### config.mk
export PLATFORM = asap7
export DESIGN_NAME = hplvds_link_seq
export DESIGN_NICKNAME = d
export VERILOG_FILES = /design/src/rtl/hplvds_pkg.sv /design/src/rtl/hplvds_ei_debounce.sv /design/src/rtl/hplvds_link_seq.sv
export SDC_FILE = /design/constraint.sdc
export NUM_CORES = 1
export LEC_CHECK = 0
export ABC_CLOCK_PERIOD_IN_PS = 550
export BUFFER_PORTS_ARGS = -buffer_cell BUFx4_ASAP7_75t_R
export CAP_MARGIN = 20
export CORE_MARGIN = 1
export CORE_UTILIZATION = 60
export CORNER = TC
export CTS_CLUSTER_SIZE = 10
export DETAILED_ROUTE_END_ITERATION = 8
export GPL_ROUTABILITY_DRIVEN = 0
export PLACE_DENSITY = 0.86
export SLEW_MARGIN = 20
export SYNTH_ARGS = -nofsm -noshare
export SYNTH_HDL_FRONTEND = slang
export SYNTH_HIERARCHICAL = 1
export SYNTH_MINIMUM_KEEP_SIZE = 0
export SYNTH_SLANG_ARGS = --single-unit
### constraint.sdc
# times in ps, capacitances in fF
create_clock -name CLK_I -period 550 [get_ports CLK_I]
set_input_delay 110 -clock CLK_I [delete_from_list [all_inputs] [get_ports CLK_I]]
set_output_delay 110 -clock CLK_I [all_outputs]
set_load 2 [all_outputs]
### src/rtl/hplvds_pkg.sv
// Shared types and defaults for the HPLVDS pad-pair link sequencer.
// Holds the state encoding, the pad-control bundle and the state-to-pad decode.
package hplvds_pkg;

  typedef enum logic [2:0] {
    ST_OFF      = 3'd0,
    ST_BIAS     = 3'd1,
    ST_SETTLE   = 3'd2,
    ST_IDLE     = 3'd3,
    ST_EXIT_EI  = 3'd4,
    ST_ACTIVE   = 3'd5,
    ST_SHUTDOWN = 3'd6
  } linkState_t;

  typedef struct packed {
    logic txEn;
    logic vcmEn;
    logic rtermEn;
    logic rxEn;
    logic eiDetEn;
    logic txEi;
  } padCtrl_t;

  localparam int unsigned CNT_W_DEF         = 8;
  localparam int unsigned BIAS_WAIT_CYC_DEF = 64;
  localparam int unsigned VCM_WAIT_CYC_DEF  = 32;
  localparam int unsigned EI_WAIT_CYC_DEF   = 8;
  localparam int unsigned EI_DEB_CYC_DEF    = 4;

  // Pad enables implied by each state; unused encodings fall back to the safe OFF pattern.
  function automatic padCtrl_t padDecode(input linkState_t s);
    padCtrl_t p;
    case (s)
      ST_OFF:      p = 6'b000001;
      ST_BIAS:     p = 6'b111001;
      ST_SETTLE:   p = 6'b111111;
      ST_IDLE:     p = 6'b111111;
      ST_EXIT_EI:  p = 6'b111111;
      ST_ACTIVE:   p = 6'b111110;
      ST_SHUTDOWN: p = 6'b111001;
      default:     p = 6'b000001;
    endcase
    return p;
  endfunction

endpackage

### src/rtl/hplvds_ei_debounce.sv
// Synchronises the pad's asynchronous EI_DETECT output and debounces it into a
// stable remote-idle flag; held at 0 while the detector is disabled.
module hplvds_ei_debounce #(
  parameter int unsigned EI_DEB_CYC = 4
) (
  input  logic clk,
  input  logic rst,
  input  logic eiAsync,
  input  logic enable,
  output logic rxEi
);

  localparam int unsigned DEB_W = $clog2(EI_DEB_CYC + 1);
  localparam logic [DEB_W-1:0] DEB_LAST = DEB_W'(EI_DEB_CYC - 1);
  localparam logic [DEB_W-1:0] DEB_ONE  = DEB_W'(1);

  logic syncA;
  logic syncB;
  logic [DEB_W-1:0] debCnt;
  logic rxEiReg;

  // Two-flop synchroniser for the asynchronous pad output.
  always_ff @(posedge clk or posedge rst) begin
    if (rst) begin
      syncA <= 1'b0;
      syncB <= 1'b0;
    end else begin
      syncA <= eiAsync;
      syncB <= syncA;
    end
  end

  // Count consecutive disagreeing samples; flip the flag once the run is long enough.
  always_ff @(posedge clk or posedge rst) begin
    if (rst) begin
      debCnt  <= {DEB_W{1'b0}};
      rxEiReg <= 1'b0;
    end else if (!enable) begin
      debCnt  <= {DEB_W{1'b0}};
      rxEiReg <= 1'b0;
    end else if (syncB == rxEiReg) begin
      debCnt  <= {DEB_W{1'b0}};
      rxEiReg <= rxEiReg;
    end else if (debCnt == DEB_LAST) begin
      debCnt  <= {DEB_W{1'b0}};
      rxEiReg <= ~rxEiReg;
    end else begin
      debCnt  <= debCnt + DEB_ONE;
      rxEiReg <= rxEiReg;
    end
  end

  assign rxEi = rxEiReg;

endmodule

### src/rtl/hplvds_link_seq.sv
// Power-up / electrical-idle / shutdown sequencer for one HPLVDS TX/RX pad pair.
// Pad controls are registered from the next state so they change together with STATE_O.
module hplvds_link_seq
  import hplvds_pkg::*;
#(
  parameter int unsigned CNT_W         = CNT_W_DEF,
  parameter int unsigned BIAS_WAIT_CYC = BIAS_WAIT_CYC_DEF,
  parameter int unsigned VCM_WAIT_CYC  = VCM_WAIT_CYC_DEF,
  parameter int unsigned EI_WAIT_CYC   = EI_WAIT_CYC_DEF,
  parameter int unsigned EI_DEB_CYC    = EI_DEB_CYC_DEF
) (
  input  logic       CLK_I,
  input  logic       RST_I,
  input  logic       LINK_EN_I,
  input  logic       TX_IDLE_REQ_I,
  input  logic [3:0] TX_BIAS_CFG_I,
  input  logic [3:0] TX_VCM_CFG_I,
  input  logic [3:0] RTERM_TRIM_CFG_I,
  input  logic       EI_DETECT_I,
  output logic       TX_EN_O,
  output logic       TX_VCM_EN_O,
  output logic       TX_EI_O,
  output logic       RTERM_EN_O,
  output logic       RX_EN_O,
  output logic       EI_DETECT_EN_O,
  output logic [3:0] TX_BIAS_O,
  output logic [3:0] TX_VCM_O,
  output logic [3:0] RTERM_TRIM_O,
  output logic       RX_EI_O,
  output logic       LINK_READY_O,
  output logic [2:0] STATE_O
);

  localparam logic [CNT_W-1:0] BIAS_LOAD = CNT_W'(BIAS_WAIT_CYC - 1);
  localparam logic [CNT_W-1:0] VCM_LOAD  = CNT_W'(VCM_WAIT_CYC - 1);
  localparam logic [CNT_W-1:0] EI_LOAD   = CNT_W'(EI_WAIT_CYC - 1);
  localparam logic [CNT_W-1:0] CNT_ONE   = CNT_W'(1);
  localparam logic [CNT_W-1:0] CNT_ZERO  = {CNT_W{1'b0}};

  linkState_t state;
  linkState_t nextState;
  logic [CNT_W-1:0] cnt;
  logic [CNT_W-1:0] nextCnt;
  logic timerDone;
  padCtrl_t pad;
  logic linkReady;
  logic [3:0] biasTrim;
  logic [3:0] vcmTrim;
  logic [3:0] rtermTrim;

  assign timerDone = (cnt == CNT_ZERO);

  // Next-state selection; dropping LINK_EN outranks every other condition except in SHUTDOWN.
  always_comb begin
    nextState = state;
    case (state)
      ST_OFF: begin
        if (LINK_EN_I) nextState = ST_BIAS;
        else           nextState = ST_OFF;
      end
      ST_BIAS: begin
        if (!LINK_EN_I)     nextState = ST_OFF;
        else if (timerDone) nextState = ST_SETTLE;
        else                nextState = ST_BIAS;
      end
      ST_SETTLE: begin
        if (!LINK_EN_I)     nextState = ST_OFF;
        else if (timerDone) nextState = ST_IDLE;
        else                nextState = ST_SETTLE;
      end
      ST_IDLE: begin
        if (!LINK_EN_I)         nextState = ST_SHUTDOWN;
        else if (!TX_IDLE_REQ_I) nextState = ST_EXIT_EI;
        else                    nextState = ST_IDLE;
      end
      ST_EXIT_EI: begin
        if (!LINK_EN_I)         nextState = ST_SHUTDOWN;
        else if (TX_IDLE_REQ_I) nextState = ST_IDLE;
        else if (timerDone)     nextState = ST_ACTIVE;
        else                    nextState = ST_EXIT_EI;
      end
      ST_ACTIVE: begin
        if (!LINK_EN_I)         nextState = ST_SHUTDOWN;
        else if (TX_IDLE_REQ_I) nextState = ST_IDLE;
        else                    nextState = ST_ACTIVE;
      end
      ST_SHUTDOWN: begin
        if (timerDone) nextState = ST_OFF;
        else           nextState = ST_SHUTDOWN;
      end
      default: nextState = ST_OFF;
    endcase
  end

  // Settle timer: reload on entry to a timed state, otherwise count down and park at zero.
  always_comb begin
    nextCnt = cnt;
    if (nextState != state) begin
      case (nextState)
        ST_BIAS:     nextCnt = BIAS_LOAD;
        ST_SETTLE:   nextCnt = VCM_LOAD;
        ST_EXIT_EI:  nextCnt = EI_LOAD;
        ST_SHUTDOWN: nextCnt = EI_LOAD;
        default:     nextCnt = CNT_ZERO;
      endcase
    end else if (!timerDone) begin
      nextCnt = cnt - CNT_ONE;
    end else begin
      nextCnt = cnt;
    end
  end

  // Sequencer state, timer, registered pad controls and OFF-only trim capture.
  always_ff @(posedge CLK_I or posedge RST_I) begin
    if (RST_I) begin
      state     <= ST_OFF;
      cnt       <= CNT_ZERO;
      pad       <= padDecode(ST_OFF);
      linkReady <= 1'b0;
      biasTrim  <= 4'h0;
      vcmTrim   <= 4'h0;
      rtermTrim <= 4'h0;
    end else begin
      state     <= nextState;
      cnt       <= nextCnt;
      pad       <= padDecode(nextState);
      linkReady <= (nextState == ST_ACTIVE);
      if (state == ST_OFF) begin
        biasTrim  <= TX_BIAS_CFG_I;
        vcmTrim   <= TX_VCM_CFG_I;
        rtermTrim <= RTERM_TRIM_CFG_I;
      end else begin
        biasTrim  <= biasTrim;
        vcmTrim   <= vcmTrim;
        rtermTrim <= rtermTrim;
      end
    end
  end

  hplvds_ei_debounce #(
    .EI_DEB_CYC(EI_DEB_CYC)
  ) uEiDebounce (
    .clk    (CLK_I),
    .rst    (RST_I),
    .eiAsync(EI_DETECT_I),
    .enable (pad.eiDetEn),
    .rxEi   (RX_EI_O)
  );

  assign TX_EN_O        = pad.txEn;
  assign TX_VCM_EN_O    = pad.vcmEn;
  assign RTERM_EN_O     = pad.rtermEn;
  assign RX_EN_O        = pad.rxEn;
  assign EI_DETECT_EN_O = pad.eiDetEn;
  assign TX_EI_O        = pad.txEi;
  assign TX_BIAS_O      = biasTrim;
  assign TX_VCM_O       = vcmTrim;
  assign RTERM_TRIM_O   = rtermTrim;
  assign LINK_READY_O   = linkReady;
  assign STATE_O        = state;

endmodule

# Yosys cells after proc, flatten, opt, wreduce, memory -nomap -nowiden
# Cells that the tools add are included.
[totals]
elab_cells = 67
in_bits = 17
out_inout_bits = 23
ff_bits = 36
[classes]
reduce_logical = 6
n_mux = 24
n_eq_ne = 18
n_bitwise = 1
add_sub_neg = 2
[ops]
columns = ["cell", "count"]
rows = [
  ["case mux 6 bit (3 select lines)", 2],
  ["two-way mux 3 bit", 10],
  ["case mux 3 bit (7 select lines)", 1],
  ["== test 3 bit (second input constant)", 6],
  ["two-way mux 8 bit", 2],
  ["== test 3 x 2 -> 1 bit (second input constant)", 5],
  ["logical NOT 8 bit", 1],
  ["subtractor 8 x 1 -> 8 bit (second input constant)", 1],
  ["== test 3 x 1 -> 1 bit (second input constant)", 2],
  ["two-way mux 1 bit", 6],
  ["two-way mux 2 bit", 3],
  ["!= test 2 x 1 -> 1 bit (second input constant)", 2],
  ["OR reduction 2 bit", 2],
  ["adder 3 x 1 -> 3 bit (second input constant)", 1],
  ["logical NOT 3 bit", 1],
  ["!= test 3 bit", 1],
  ["OR reduction 3 bit", 1],
  ["!= test 2 bit (second input constant)", 1],
  ["AND reduction 2 bit", 1],
  ["== test 1 bit", 1],
  ["NOT 1 bit", 1],
]

# Depth between registers and ports, before layout
# Gate-level depths: netlist (run 1).
[logic_depth]
ltp_word = 9
depth_mapped = 7
ltp_nobuf = 5

# By module
# Netlist (run 1), hierarchy kept.
[by_module_without_submodules]
columns = ["mod", "cells_per_inst", "seq_area_each_um2", "instances", "area_each_um2"]
rows = [
  ["hplvds_link_seq", 163, 10.235, 1, 23.576],
  ["hplvds_ei_debounce", 20, 2.274, 1, 3.528],
]

# Least setup slack after synthesis (run 1)
# Ideal clock, no wire load.
[synth_path]
path_kind = "input to register"
start = "in TX_IDLE_REQ_I"
end = "reg cnt[5]"
arrival_ps = 290.3
n_path_buf = 1
required_ps = 528.2
slack_ps = 237.8
cell_stages = 6
setup_ps = 21.8
cell_sequence = "BUFx2 > NOR2x1 > AO21x1 > OR4x2 > NAND3x2 > AO32x1"
[synth_between]
elab_chain_cells = 7
[synth_lines]
columns = ["element", "line_no", "rtl"]
rows = [
  ["from (decl)", "hplvds_link_seq.sv:15", "input logic TX_IDLE_REQ_I,"],
  ["two-way mux 3 bit (on tied branches)", "hplvds_link_seq.sv:78, hplvds_link_seq.sv:73, hplvds_link_seq.sv:84", ""],
  ["two-way mux 3 bit (on tied branches)", "hplvds_link_seq.sv:77, hplvds_link_seq.sv:72, hplvds_link_seq.sv:83", ""],
  ["case mux 3 bit (7 select lines) *", "hplvds_link_seq.sv:56", "case (state)"],
  ["== test 3 bit", "hplvds_link_seq.sv:99", "case (nextState)"],
  ["OR reduction 2 bit (no source line)", "--", ""],
  ["case mux 6 bit (3 select lines)", "hplvds_link_seq.sv:99", ""],
  ["two-way mux 8 bit", "hplvds_link_seq.sv:98", "if (nextState != state) begin"],
  ["to (signal assigned)", "hplvds_link_seq.sv:125", "cnt <= nextCnt;"],
  ["to (decl)", "hplvds_link_seq.sv:42", "logic [CNT_W-1:0] cnt;"],
]
# Every way passes the cells marked *; elsewhere a longest branch is shown, timed or not.
# A chain may end at the register's enable or synchronous reset.

# Worst setup path after layout (run 1)
[layout_path]
start = "reg state[1], in the netlist STATE_O[1]"
end = "reg cnt[2]"
[layout_between]
elab_chain_cells = 6
[layout_lines]
columns = ["element", "line_no", "rtl"]
rows = [
  ["from (decl)", "hplvds_link_seq.sv:40", "linkState_t state;"],
  ["from (signal assigned)", "hplvds_link_seq.sv:124", "state <= nextState;"],
  ["== test 3 bit (tied with other cells)", "hplvds_link_seq.sv:56", ""],
  ["case mux 3 bit (7 select lines)", "hplvds_link_seq.sv:56", ""],
  ["== test 3 bit", "hplvds_link_seq.sv:99", ""],
  ["OR reduction 2 bit (no source line)", "--", ""],
  ["case mux 6 bit (3 select lines)", "hplvds_link_seq.sv:99", ""],
  ["two-way mux 8 bit", "hplvds_link_seq.sv:98", ""],
]
# Parallel ways exist; a longest one is shown, timed or not.

==> metrics, run 1 <==
worst slack at placement 205 ps; register area 12.5 um^2; htree depth 2; Hold Path Stages 1; clk root buf BUFx2; Multi-input gate area 12.0 um^2; Crit-path slowest cell DFFASRHQNx1; Worst Clk Skew 4.79 ps; Max Slew Vio Count 0; final non-filler cell total 296; kind of critical path reg2reg; clock buffer depth 2; syn_area_per_cell 0.148 um^2; Port Buffers 39; CTS Buf Count 5; drc violations 0; Worst EP arrival 383 ps; min-delay src uEiDebounce/syncA; Die Area 76.1 um^2; largest net degree at the start of global routing 28; Sw Share 0.379; Top Ports 40; FP Rows 24; antenna cells 0; drt first pass iters 3; CTS clk-pin slew, worst paths 30 ps; die height 8.72 um; Max Clk Rate 2.87 GHz; Hold Path Class reg2reg; vias in the first global route 1670; most frequent cells in the layout 39 x BUFx4, 33 x DFFASRHQNx1, 33 x TIEHIx1; Min Clock Period, post-route 348 ps; period utilization 0.633; global-route wire length before repair 747 um; final worst-path setup slack 202 ps; worst skew pair latency 51 ps; register bit count reported by yosys 33; GRT Total Usage 0.0767; status finished, final reports clean; internal power 242 uW; Clk pwr share 0.105; sw power 148 uW; Chip Width 8.72 um; setup TNS 0 ps; FF-to-FF Start STATE_O[1]; Netlist cell types 36; area of the core 43.0 um^2; Cell Area, Synth 27.1 um^2; Routed Antenna Nets 0; commonest non-fill, non-tap cell in the layout BUFx4; Worst setup EP type flop; Worst Hold End uEiDebounce/syncB; routed vias 1786; cell depth of the worst flop-to-flop path 5; clk sinks 33; Fill cells 203; placed insts 288; register area share after synthesis 0.462; Leak Pwr 23.0 nW; final hold viol count 0; Routed WL 448 um; worst-path cell chain AND2x2 -> NAND2x1 -> OA22x2 -> AND4x2 -> AO31x2; Worst Path Max Fanout 15; slowest cell delay on critical path 111 ps; reg2reg end cnt[2]; Initial Utilization 0.630; Async S/R FF share, synth 1.00; setup repair bufs after CTS 0; VDD IR-drop max 2.45 mV; Ys Warns 33; RSZ-0062 raised after global routing no; GRT overflow 0; drt via density 6.03; max cap viols 0; fraction of layout cells with a size suffix above 1 0.452; Least-Margin Pin Slew 230 ps; PD cells 11700 mW/mm^2; Layout area overhead 23.1%; CTS tree done; detailed placement HPWL 338 um; Seq pwr share 0.319; Slew HR 0.281; Final Setup Violations 0; crit start category flop; combinational power share 0.576; nets 264; initial drt markers 47; wire length per cell 1.51 um; WP data required 584 ps; synthesized instance count 183; post_cts resized 0; hold_buf cts 0; ys flop type DFFASRHQNx1; flop-to-flop setup slack 202 ps
## stage by stage
stage	hold WS [ps]	util	power [mW]	cell area, um^2
CTS	45.8	0.775	0.392	33.4
global placement	46.9	0.759	0.349	32.7
floorplan	46.6	-	0.311	28.5
finish	45.5	0.775	0.390	33.4
global route	47.7	0.775	0.405	33.4
detailed placement	47.5	0.759	0.352	32.7
## synthesized netlist by cell type (2+ instances only)
cell	instances	area share
OA211x2	5	0.022
AOI21x1	3	0.013
INVx2	3	0.0065
DFFASRHQNx1	33	0.46
AND3x1	8	0.026
AO21x1	5	0.016
OAI21x1	2	0.0086
XOR2x2	3	0.018
AND4x1	3	0.011
AOI22x1	3	0.016
NAND2x1	10	0.032
BUFx2	9	0.024
AND4x2	3	0.013
AO32x1	3	0.013
NOR2x1	2	0.0065
AND2x2	6	0.019
BUFx6f	2	0.011
OA21x2	16	0.060
INVx1	26	0.042
OR2x2	15	0.048
TIEHIx1	2	0.0032
AO31x2	5	0.043
XNOR2x2	3	0.018
## area by class of cell
type                    instances  share of cell area
multi-input cells             106               0.361
clock inverters                 1             0.00218
repair buffers                 39               0.119
well taps                      48              0.0419
inverters                      29              0.0393
flip-flops and latches         33               0.375
clock buffers                   7              0.0183
tie cells                      33              0.0433
## power by group through the flow
stage          clock, mW  sequential (mW)  combinational [mW]
3_3_place_gp           0            0.126               0.223
3_5_place_dp           0            0.126               0.226
6_report          0.0409            0.124               0.225
4_1_cts           0.0416            0.124               0.226
2_1_floorplan          0            0.114               0.198
5_1_grt           0.0443            0.126               0.235
## flip-flops by register name (all words and copies together) (netlist names)
register,count
LINK_READY_O,1
uEiDebounce/syncB,1
RTERM_EN_O,1
TX_BIAS_O,4
EI_DETECT_EN_O,1
RTERM_TRIM_O,4
uEiDebounce/debCnt,3
uEiDebounce/syncA,1
TX_VCM_O,4
uEiDebounce/rxEi,1
TX_EI_O,1
STATE_O,3
cnt,8
## metal layers
layer / wire (um) / global-route usage / vias up
M7: 0 / 0 / -
M6: 0 / 0 / 0
M3: 217 / 0.144 / 128
M5: 15 / 0.0281 / 0
M1: - / - / 699
M2: 160 / 0.180 / 938
M4: 55 / 0.0252 / 21
## kinds of logic after synthesis
logic type / count (synthesis) / synth area share
xor+xnor: 7 / 0.0420
compound gates: 48 / 0.223
other cells: 2 / 0.00323
simple gates: 51 / 0.179
buf+inv: 42 / 0.0909
flops: 33 / 0.462
## critical path, delay by kind of cell, from the launching register on
kind,cells,cell delay [ps]
and+or+nand+nor,3,140
DFF,1,111
AOI/OAI and AO/OA,2,79
## worst max-delay path by stage
| stage | start | end | cells past startpoint |
|---|---|---|---|
| floorplan | TX_IDLE_REQ_I | cnt[5] | 6 |
| global placement | STATE_O[1] | cnt[2] | 5 |
| detailed placement | STATE_O[1] | cnt[2] | 5 |
| CTS | STATE_O[1] | cnt[2] | 5 |
| global route | STATE_O[1] | cnt[2] | 5 |
| finish | STATE_O[1] | cnt[2] | 5 |
Note: power is estimated with default switching activity, not from simulation.
==> run 2: changes to the inputs <==
Settings changed: ABC_AREA from default to 1, ABC_CLOCK_PERIOD_IN_PS 550 to 346, CORE_UTILIZATION 60 to 57, PLACE_DENSITY 0.86 to 0.82.
Clock period 550 ps to 346 ps, I/O delays scaled along.
==> run 2 against run 1 <==
  * Worst hold slack worse by 24 ps
  * Register-to-register slack got worse by 180 ps
  * Sequential share of layout area decreased by 5.1 points
  * Critical path type unchanged
==> metrics, run 2 <==
status finished, final reports clean; placed insts 344 (+19%); Ys Warns 33 (unchanged); CTS clk-pin slew, worst paths 31 ps (+2 ps); CTS tree done; reg2reg end cnt[2]; setup repair bufs after CTS 0 (unchanged); ys flop type DFFASRHQNx1; Layout area overhead 24.4%; critical path startpoint cnt[0]; drc violations 0 (unchanged); top-count cell post-synth DFFASRHQNx1; CTS Buf Count 5 (unchanged); post_cts resized 0 (unchanged); routed vias 2064 (+16%); antenna cells 0 (unchanged); setup TNS 0 ps (unchanged); htree depth 2 (unchanged); largest net degree at the start of global routing 28 (unchanged); clk root buf BUFx2; crit start category flop; vias in the first global route 1919 (+15%); flop-to-flop setup slack 18 ps (-183 ps); worst hold slack 21.2 ps (-24.3 ps); FF-to-FF Start cnt[0]; clk sinks 33 (unchanged); syn_area_per_cell 0.142 um^2 (-4.2%); Slew HR 0.730 (+0.449); Hold Path Stages 1 (unchanged); max reg flops 8 (unchanged); Worst setup EP type flop; Synth top cells by count 33 x DFFASRHQNx1, 32 x INVx1, 23 x NAND2x1; final hold viol count 0 (unchanged); Least-Margin Pin Slew 86.3 ps (-144 ps); share of the synthesized area in the top cell type 0.403 (-0.0589); drt first pass iters 4 (+1); WP data required 377 ps (-207 ps); Worst EP arrival 359 ps (-23 ps); register area share after synthesis 0.403 (-0.0589); Max Slew Vio Count 0 (unchanged); cell taking the most area after synthesis DFFASRHQNx1; commonest non-fill, non-tap cell in the layout BUFx4; global-route wire length before repair 873 um (+17%); Worst Path Max Fanout 7 (-8); Worst Clk Skew 4.33 ps (-0.453 ps); Final Setup Violations 0 (unchanged); Leak Pwr 26.2 nW (+14%); VDD IR-drop max 5.57 mV (+130%); min-delay src EI_DETECT_I; synth top area cells DFFASRHQNx1 40%, NAND2x1 6.5%, OAI21x1 4.9%; PD cells 21400 mW/mm^2 (+83%); detailed placement HPWL 424 um (+25%); area share of and/or/nand/nor cells after synthesis 0.325 (+0.146); final non-filler cell total 352 (+19%); GRT Total Usage 0.0787 (+0.00201); area of the core 53.5 um^2 (+24%); Async S/R FF share, synth 1.00 (unchanged); Netlist cell types 32 (-11%); cell depth of the worst flop-to-flop path 9 (+4); nets 314 (+19%); most frequent cells in the layout 39 x BUFx4, 33 x DFFASRHQNx1, 33 x TIEHIx1; register bit count reported by yosys 33 (unchanged); Largest Register cnt; Top Ports 40 (unchanged); Hold Path Class in2reg; hold_buf cts 0 (unchanged); Routed WL 519 um (+16%); period utilization 0.947 (+0.314); Worst Hold End uEiDebounce/syncA; synthesized instance count 219 (+20%); kind of critical path reg2reg; post-synthesis compound-gate area fraction 0.146 (-0.0773); clock buffer depth 2 (unchanged); Routed Antenna Nets 0 (unchanged); synthesized-area fraction occupied by adder cells 0 (unchanged); wire length per cell 1.47 um (-2.6%); initial drt markers 30 (-36%); RSZ-0062 raised after global routing no; Die Area 88.0 um^2 (+16%); drt via density 5.86 (-2.8%); Initial Utilization 0.580 (-0.0494); GRT overflow 0 (unchanged); Cell Area, Synth 31.1 um^2 (+15%); combinational family with the most area after synthesis simple AND/OR/NAND/NOR gates; Port Buffers 39 (unchanged); FP Rows 27 (+13%); Chip Width 9.38 um (+7.6%); worst skew pair latency 51 ps (about the same); Max Clk Rate 3.05 GHz (+6.3%); XOR/XNOR Fraction of Synth Area 0.0314 (-0.0105); fraction of layout cells with a size suffix above 1 0.315 (-0.136); Min Clock Period, post-route 328 ps (-20.5 ps); max cap viols 0 (unchanged); die height 9.38 um (+7.6%)
==> run 2: cell types whose count changed after synthesis, moves of 9 or more <==
cell	before	now
OR2x2	15	0
NAND2x2	0	10
NAND2x1	10	23
NOR2x1	2	14
AO21x1	5	16
OA21x2	16	1
OAI21x1	2	13
NAND3x1	0	9
==> run 2: cell families after synthesis <==
family	after synthesis
XOR/XNOR	6
buffers and inverters	47
AND/OR/NAND/NOR	89
other	2
flip-flops	33
AO/OA/AOI/OAI	42
==> run 2: worst max-delay path by stage <==
stage	to	slack [ps]
after floorplan	cnt[3]	22
after global placement	cnt[3]	25
after detailed placement	cnt[4]	20
after CTS	cnt[2]	19
after global routing	cnt[2]	5
final	cnt[2]	18
==> run 2: cell type report <==
cell class / instances / area (um^2)
multi-input combinational: 137 / 15.6
fill: 295 / 14.9
sequential: 33 / 12.5
timing repair buffer: 49 / 4.97
inverter: 38 / 1.87
tap: 54 / 1.57
tie: 33 / 1.44
clock buffer: 7 / 0.612
clock inverter: 1 / 0.0729
==> run 2: metal layers <==
metal	wire, um	global-route usage	vias up
M5	22	0.0280	0
M4	45	0.0272	26
M3	264	0.159	99
M6	0	0	0
M1	-	-	803
M2	186	0.170	1136
M7	0	0	-
==> run 2: power by group <==
part,internal (mW),switching [mW]
Clock,0.0283,0.0385
Sequential,0.168,0.0281
Combinational,0.239,0.327
==> run 2: stage by stage <==
step	instance area [um^2]	util	worst slack [ps]	power (mW)
CTS	38.7	0.722	19.0	0.832
finish	38.7	0.722	18.3	0.829
global route	38.7	0.722	5.32	0.861
global placement	38.0	0.709	25.2	0.761
floorplan	32.4	-	22.1	0.655
detailed placement	38.0	0.709	19.5	0.766
==> run 2: critical path, stage by stage, from the launching register on <==
cell and delay [ps]:
DFFASRHQNx1 81, NAND2x2 35, NOR2x2 25, NAND2x2 25, OAI21x1 27, NAND3x1 32
NAND2x2 15, NAND2x2 29, NAND2x2 20, AOI21x1 16
==> run 3: changes to the inputs <==
Settings changed: CORE_ASPECT_RATIO from default to 0.5.
==> run 3 against run 2 <==
  * Via count decreased by 1.4%
  * Cell count decreased by 4.8%
  * Power rose by 0.51%
  * First-iteration DRC count is 57% higher
  * Sequential share of layout area increased by 0.32 points
  * Register-to-register slack about the same
  * Sequential power about the same
  * Highest routed layer unchanged
==> metrics, run 3 (synthesis results as in run 2) <==
status finished, final reports clean; Worst setup EP type flop; largest net degree at the start of global routing 16 (-43%); CTS clk-pin slew, worst paths 30 ps (about the same); slowest cell delay on critical path 63 ps (-18 ps); Worst Path Max Fanout 8 (+1); Port Buffers 39 (unchanged); post_cts resized 0 (unchanged); critical path's top delay family simple AND/OR/NAND/NOR gates; Chip Width 12.4 um (+33%); crit start category flop; clk root buf BUFx2; WP data required 377 ps (about the same); Worst EP arrival 359 ps (about the same); Worst Clk Skew 4.27 ps (-0.0605 ps); drt via density 6.07 (+3.6%); RSZ-0062 raised after global routing no; Largest Register cnt; kind of critical path reg2reg; worst slack at placement -8.18 ps (-27.7 ps); Die Area 89.8 um^2 (+2.0%); PD cells 21800 mW/mm^2 (+1.5%); Slew HR 0.599 (-0.131); Fill cells 273 (-7.5%); clk sinks 33 (unchanged); max reg flops 8 (unchanged); Min Clock Period, post-route 328 ps (-0.152 ps); Tot Pwr 833 uW (+0.51%); M4 wire len 52 um (+16%); CTS Buf Count 5 (unchanged); final worst-path setup slack 18.4 ps (+0.152 ps); die height 7.22 um (-23%); drt first pass iters 2 (-2); routed length on M2 180 um (-3.2%); FP Rows 19 (-30%); CTS tree done; GRT Total Usage 0.0785 (-0.000186); fraction of layout cells with a size suffix above 1 0.313 (-0.00230); drc violations 0 (unchanged); M3 wire length 267 um (+1.1%); period utilization 0.947 (about the same); hold_buf cts 0 (unchanged); antenna cells 0 (unchanged); routed vias 2035 (-1.4%); Leak Pwr 26.4 nW (+0.70%); Top Ports 40 (unchanged); most frequent cells in the layout 39 x BUFx4, 33 x DFFASRHQNx1, 33 x TIEHIx1; Max Clk Rate 3.05 GHz (about the same); Layout area overhead 23.2%; Multi-input gate area 15.6 um^2 (unchanged); detailed placement HPWL 435 um (+2.7%); Initial Utilization 0.584 (+0.00382); worst skew pair latency 51 ps (about the same); Crit-path slowest cell DFFASRHQNx1; max cap viols 0 (unchanged); Hold Path Class in2reg; Routed Antenna Nets 0 (unchanged); vias in the first global route 1951 (+1.7%); clock buffer depth 2 (unchanged); GRT overflow 0 (unchanged); wire length per cell 1.55 um (+5.3%); global-route wire length before repair 882 um (+1.0%); final hold viol count 0 (unchanged); Max Slew Vio Count 0 (unchanged); VDD IR-drop max 9.11 mV (+63%); commonest non-fill, non-tap cell in the layout BUFx4; nets 313 (-0.32%); initial drt markers 47 (+57%); register area 12.5 um^2 (unchanged); Routed WL 520 um (+0.19%); worst-path cell chain BUFx6f -> INVx8 -> NOR2x2 -> NAND2x1 -> AOI21x1 -> NOR2x2 -> NAND3x2 -> NAND2x2 -> NAND2x2 -> NAND2x1 -> AOI21x1; area of the core 53.2 um^2 (-0.65%); Final Setup Violations 0 (unchanged); Least-Margin Pin Slew 128 ps (+41.8 ps); htree depth 2 (unchanged); CP bufs+invs 2 (+2)
## run 3: changes by cell type in the layout (fill, tap and decap cells not counted), sizes merged
cell  change
INV       -1
## run 3: routing by layer
layer  GRT usage  up-vias  part of all wire
M2         0.173     1091              0.35
M6             0        0                 0
M5        0.0261        0             0.040
M4        0.0254       30              0.10
M3         0.161      113              0.51
M1             -      801                 -
M7             0        -                 0
## run 3: worst paths after layout
| kind | start | to | slack, ps | cells after the start |
|---|---|---|---|---|
| max reg2reg | STATE_O[0] | cnt[4] | 18 | 11 |
| max in group asynchronous | RST_I | cnt[1] | 208 | 3 |
| min in group asynchronous | RST_I | uEiDebounce/syncA | 29 | 2 |
| min | EI_DETECT_I | uEiDebounce/syncA | 21 | 1 |
| max | STATE_O[0] | cnt[4] | 18 | 11 |
| min reg2reg | uEiDebounce/syncA | uEiDebounce/syncB | 48 | 1 |
## run 3: power by group
part	leakage, nW	switching [mW]	internal (mW)	total (mW)
Combinational	19.7	0.325	0.232	0.557
Sequential	5.52	0.0260	0.168	0.194
Clock	1.13	0.0360	0.0459	0.0819
Total	26.4	0.387	0.446	0.833
## run 3: worst reg2reg max path, stage delays in order (launching register included)
cell	delay [ps]
DFFASRHQNx1	63
BUFx6f	28
INVx8	18
NOR2x2	16
NAND2x1	15
AOI21x1	24
NOR2x2	28
NAND3x2	23
NAND2x2	23
NAND2x2	34
NAND2x1	21
AOI21x1	15
## run 3: timing repair
action	in CTS	in global routing
setup buffers	2	1
setup endpoints to repair	6	4
gates cloned	0	0
## run 3: area by class of cell
cell class | count | share of cell area
clock buffer | 8 | 0.0240
inverter | 38 | 0.0487
multi-input combinational | 137 | 0.408
sequential | 33 | 0.327
tap | 38 | 0.0289
tie | 33 | 0.0377
timing repair buffer | 48 | 0.126
## run 3: per-stage QoR
stage | instance area [um^2] | std cells | utilization | hold slack [ps] | TNS (ps)
6_report | 38.3 | 335 | 0.720 | 21.0 | 0
2_1_floorplan | 32.4 | 250 | - | 46.6 | 0
3_5_place_dp | 37.1 | 324 | 0.698 | 49.5 | -31.3
5_1_grt | 38.3 | 335 | 0.720 | 16.4 | 0
4_1_cts | 38.2 | 334 | 0.718 | 20.1 | 0
3_3_place_gp | 37.1 | 324 | 0.698 | 47.9 | -2.42
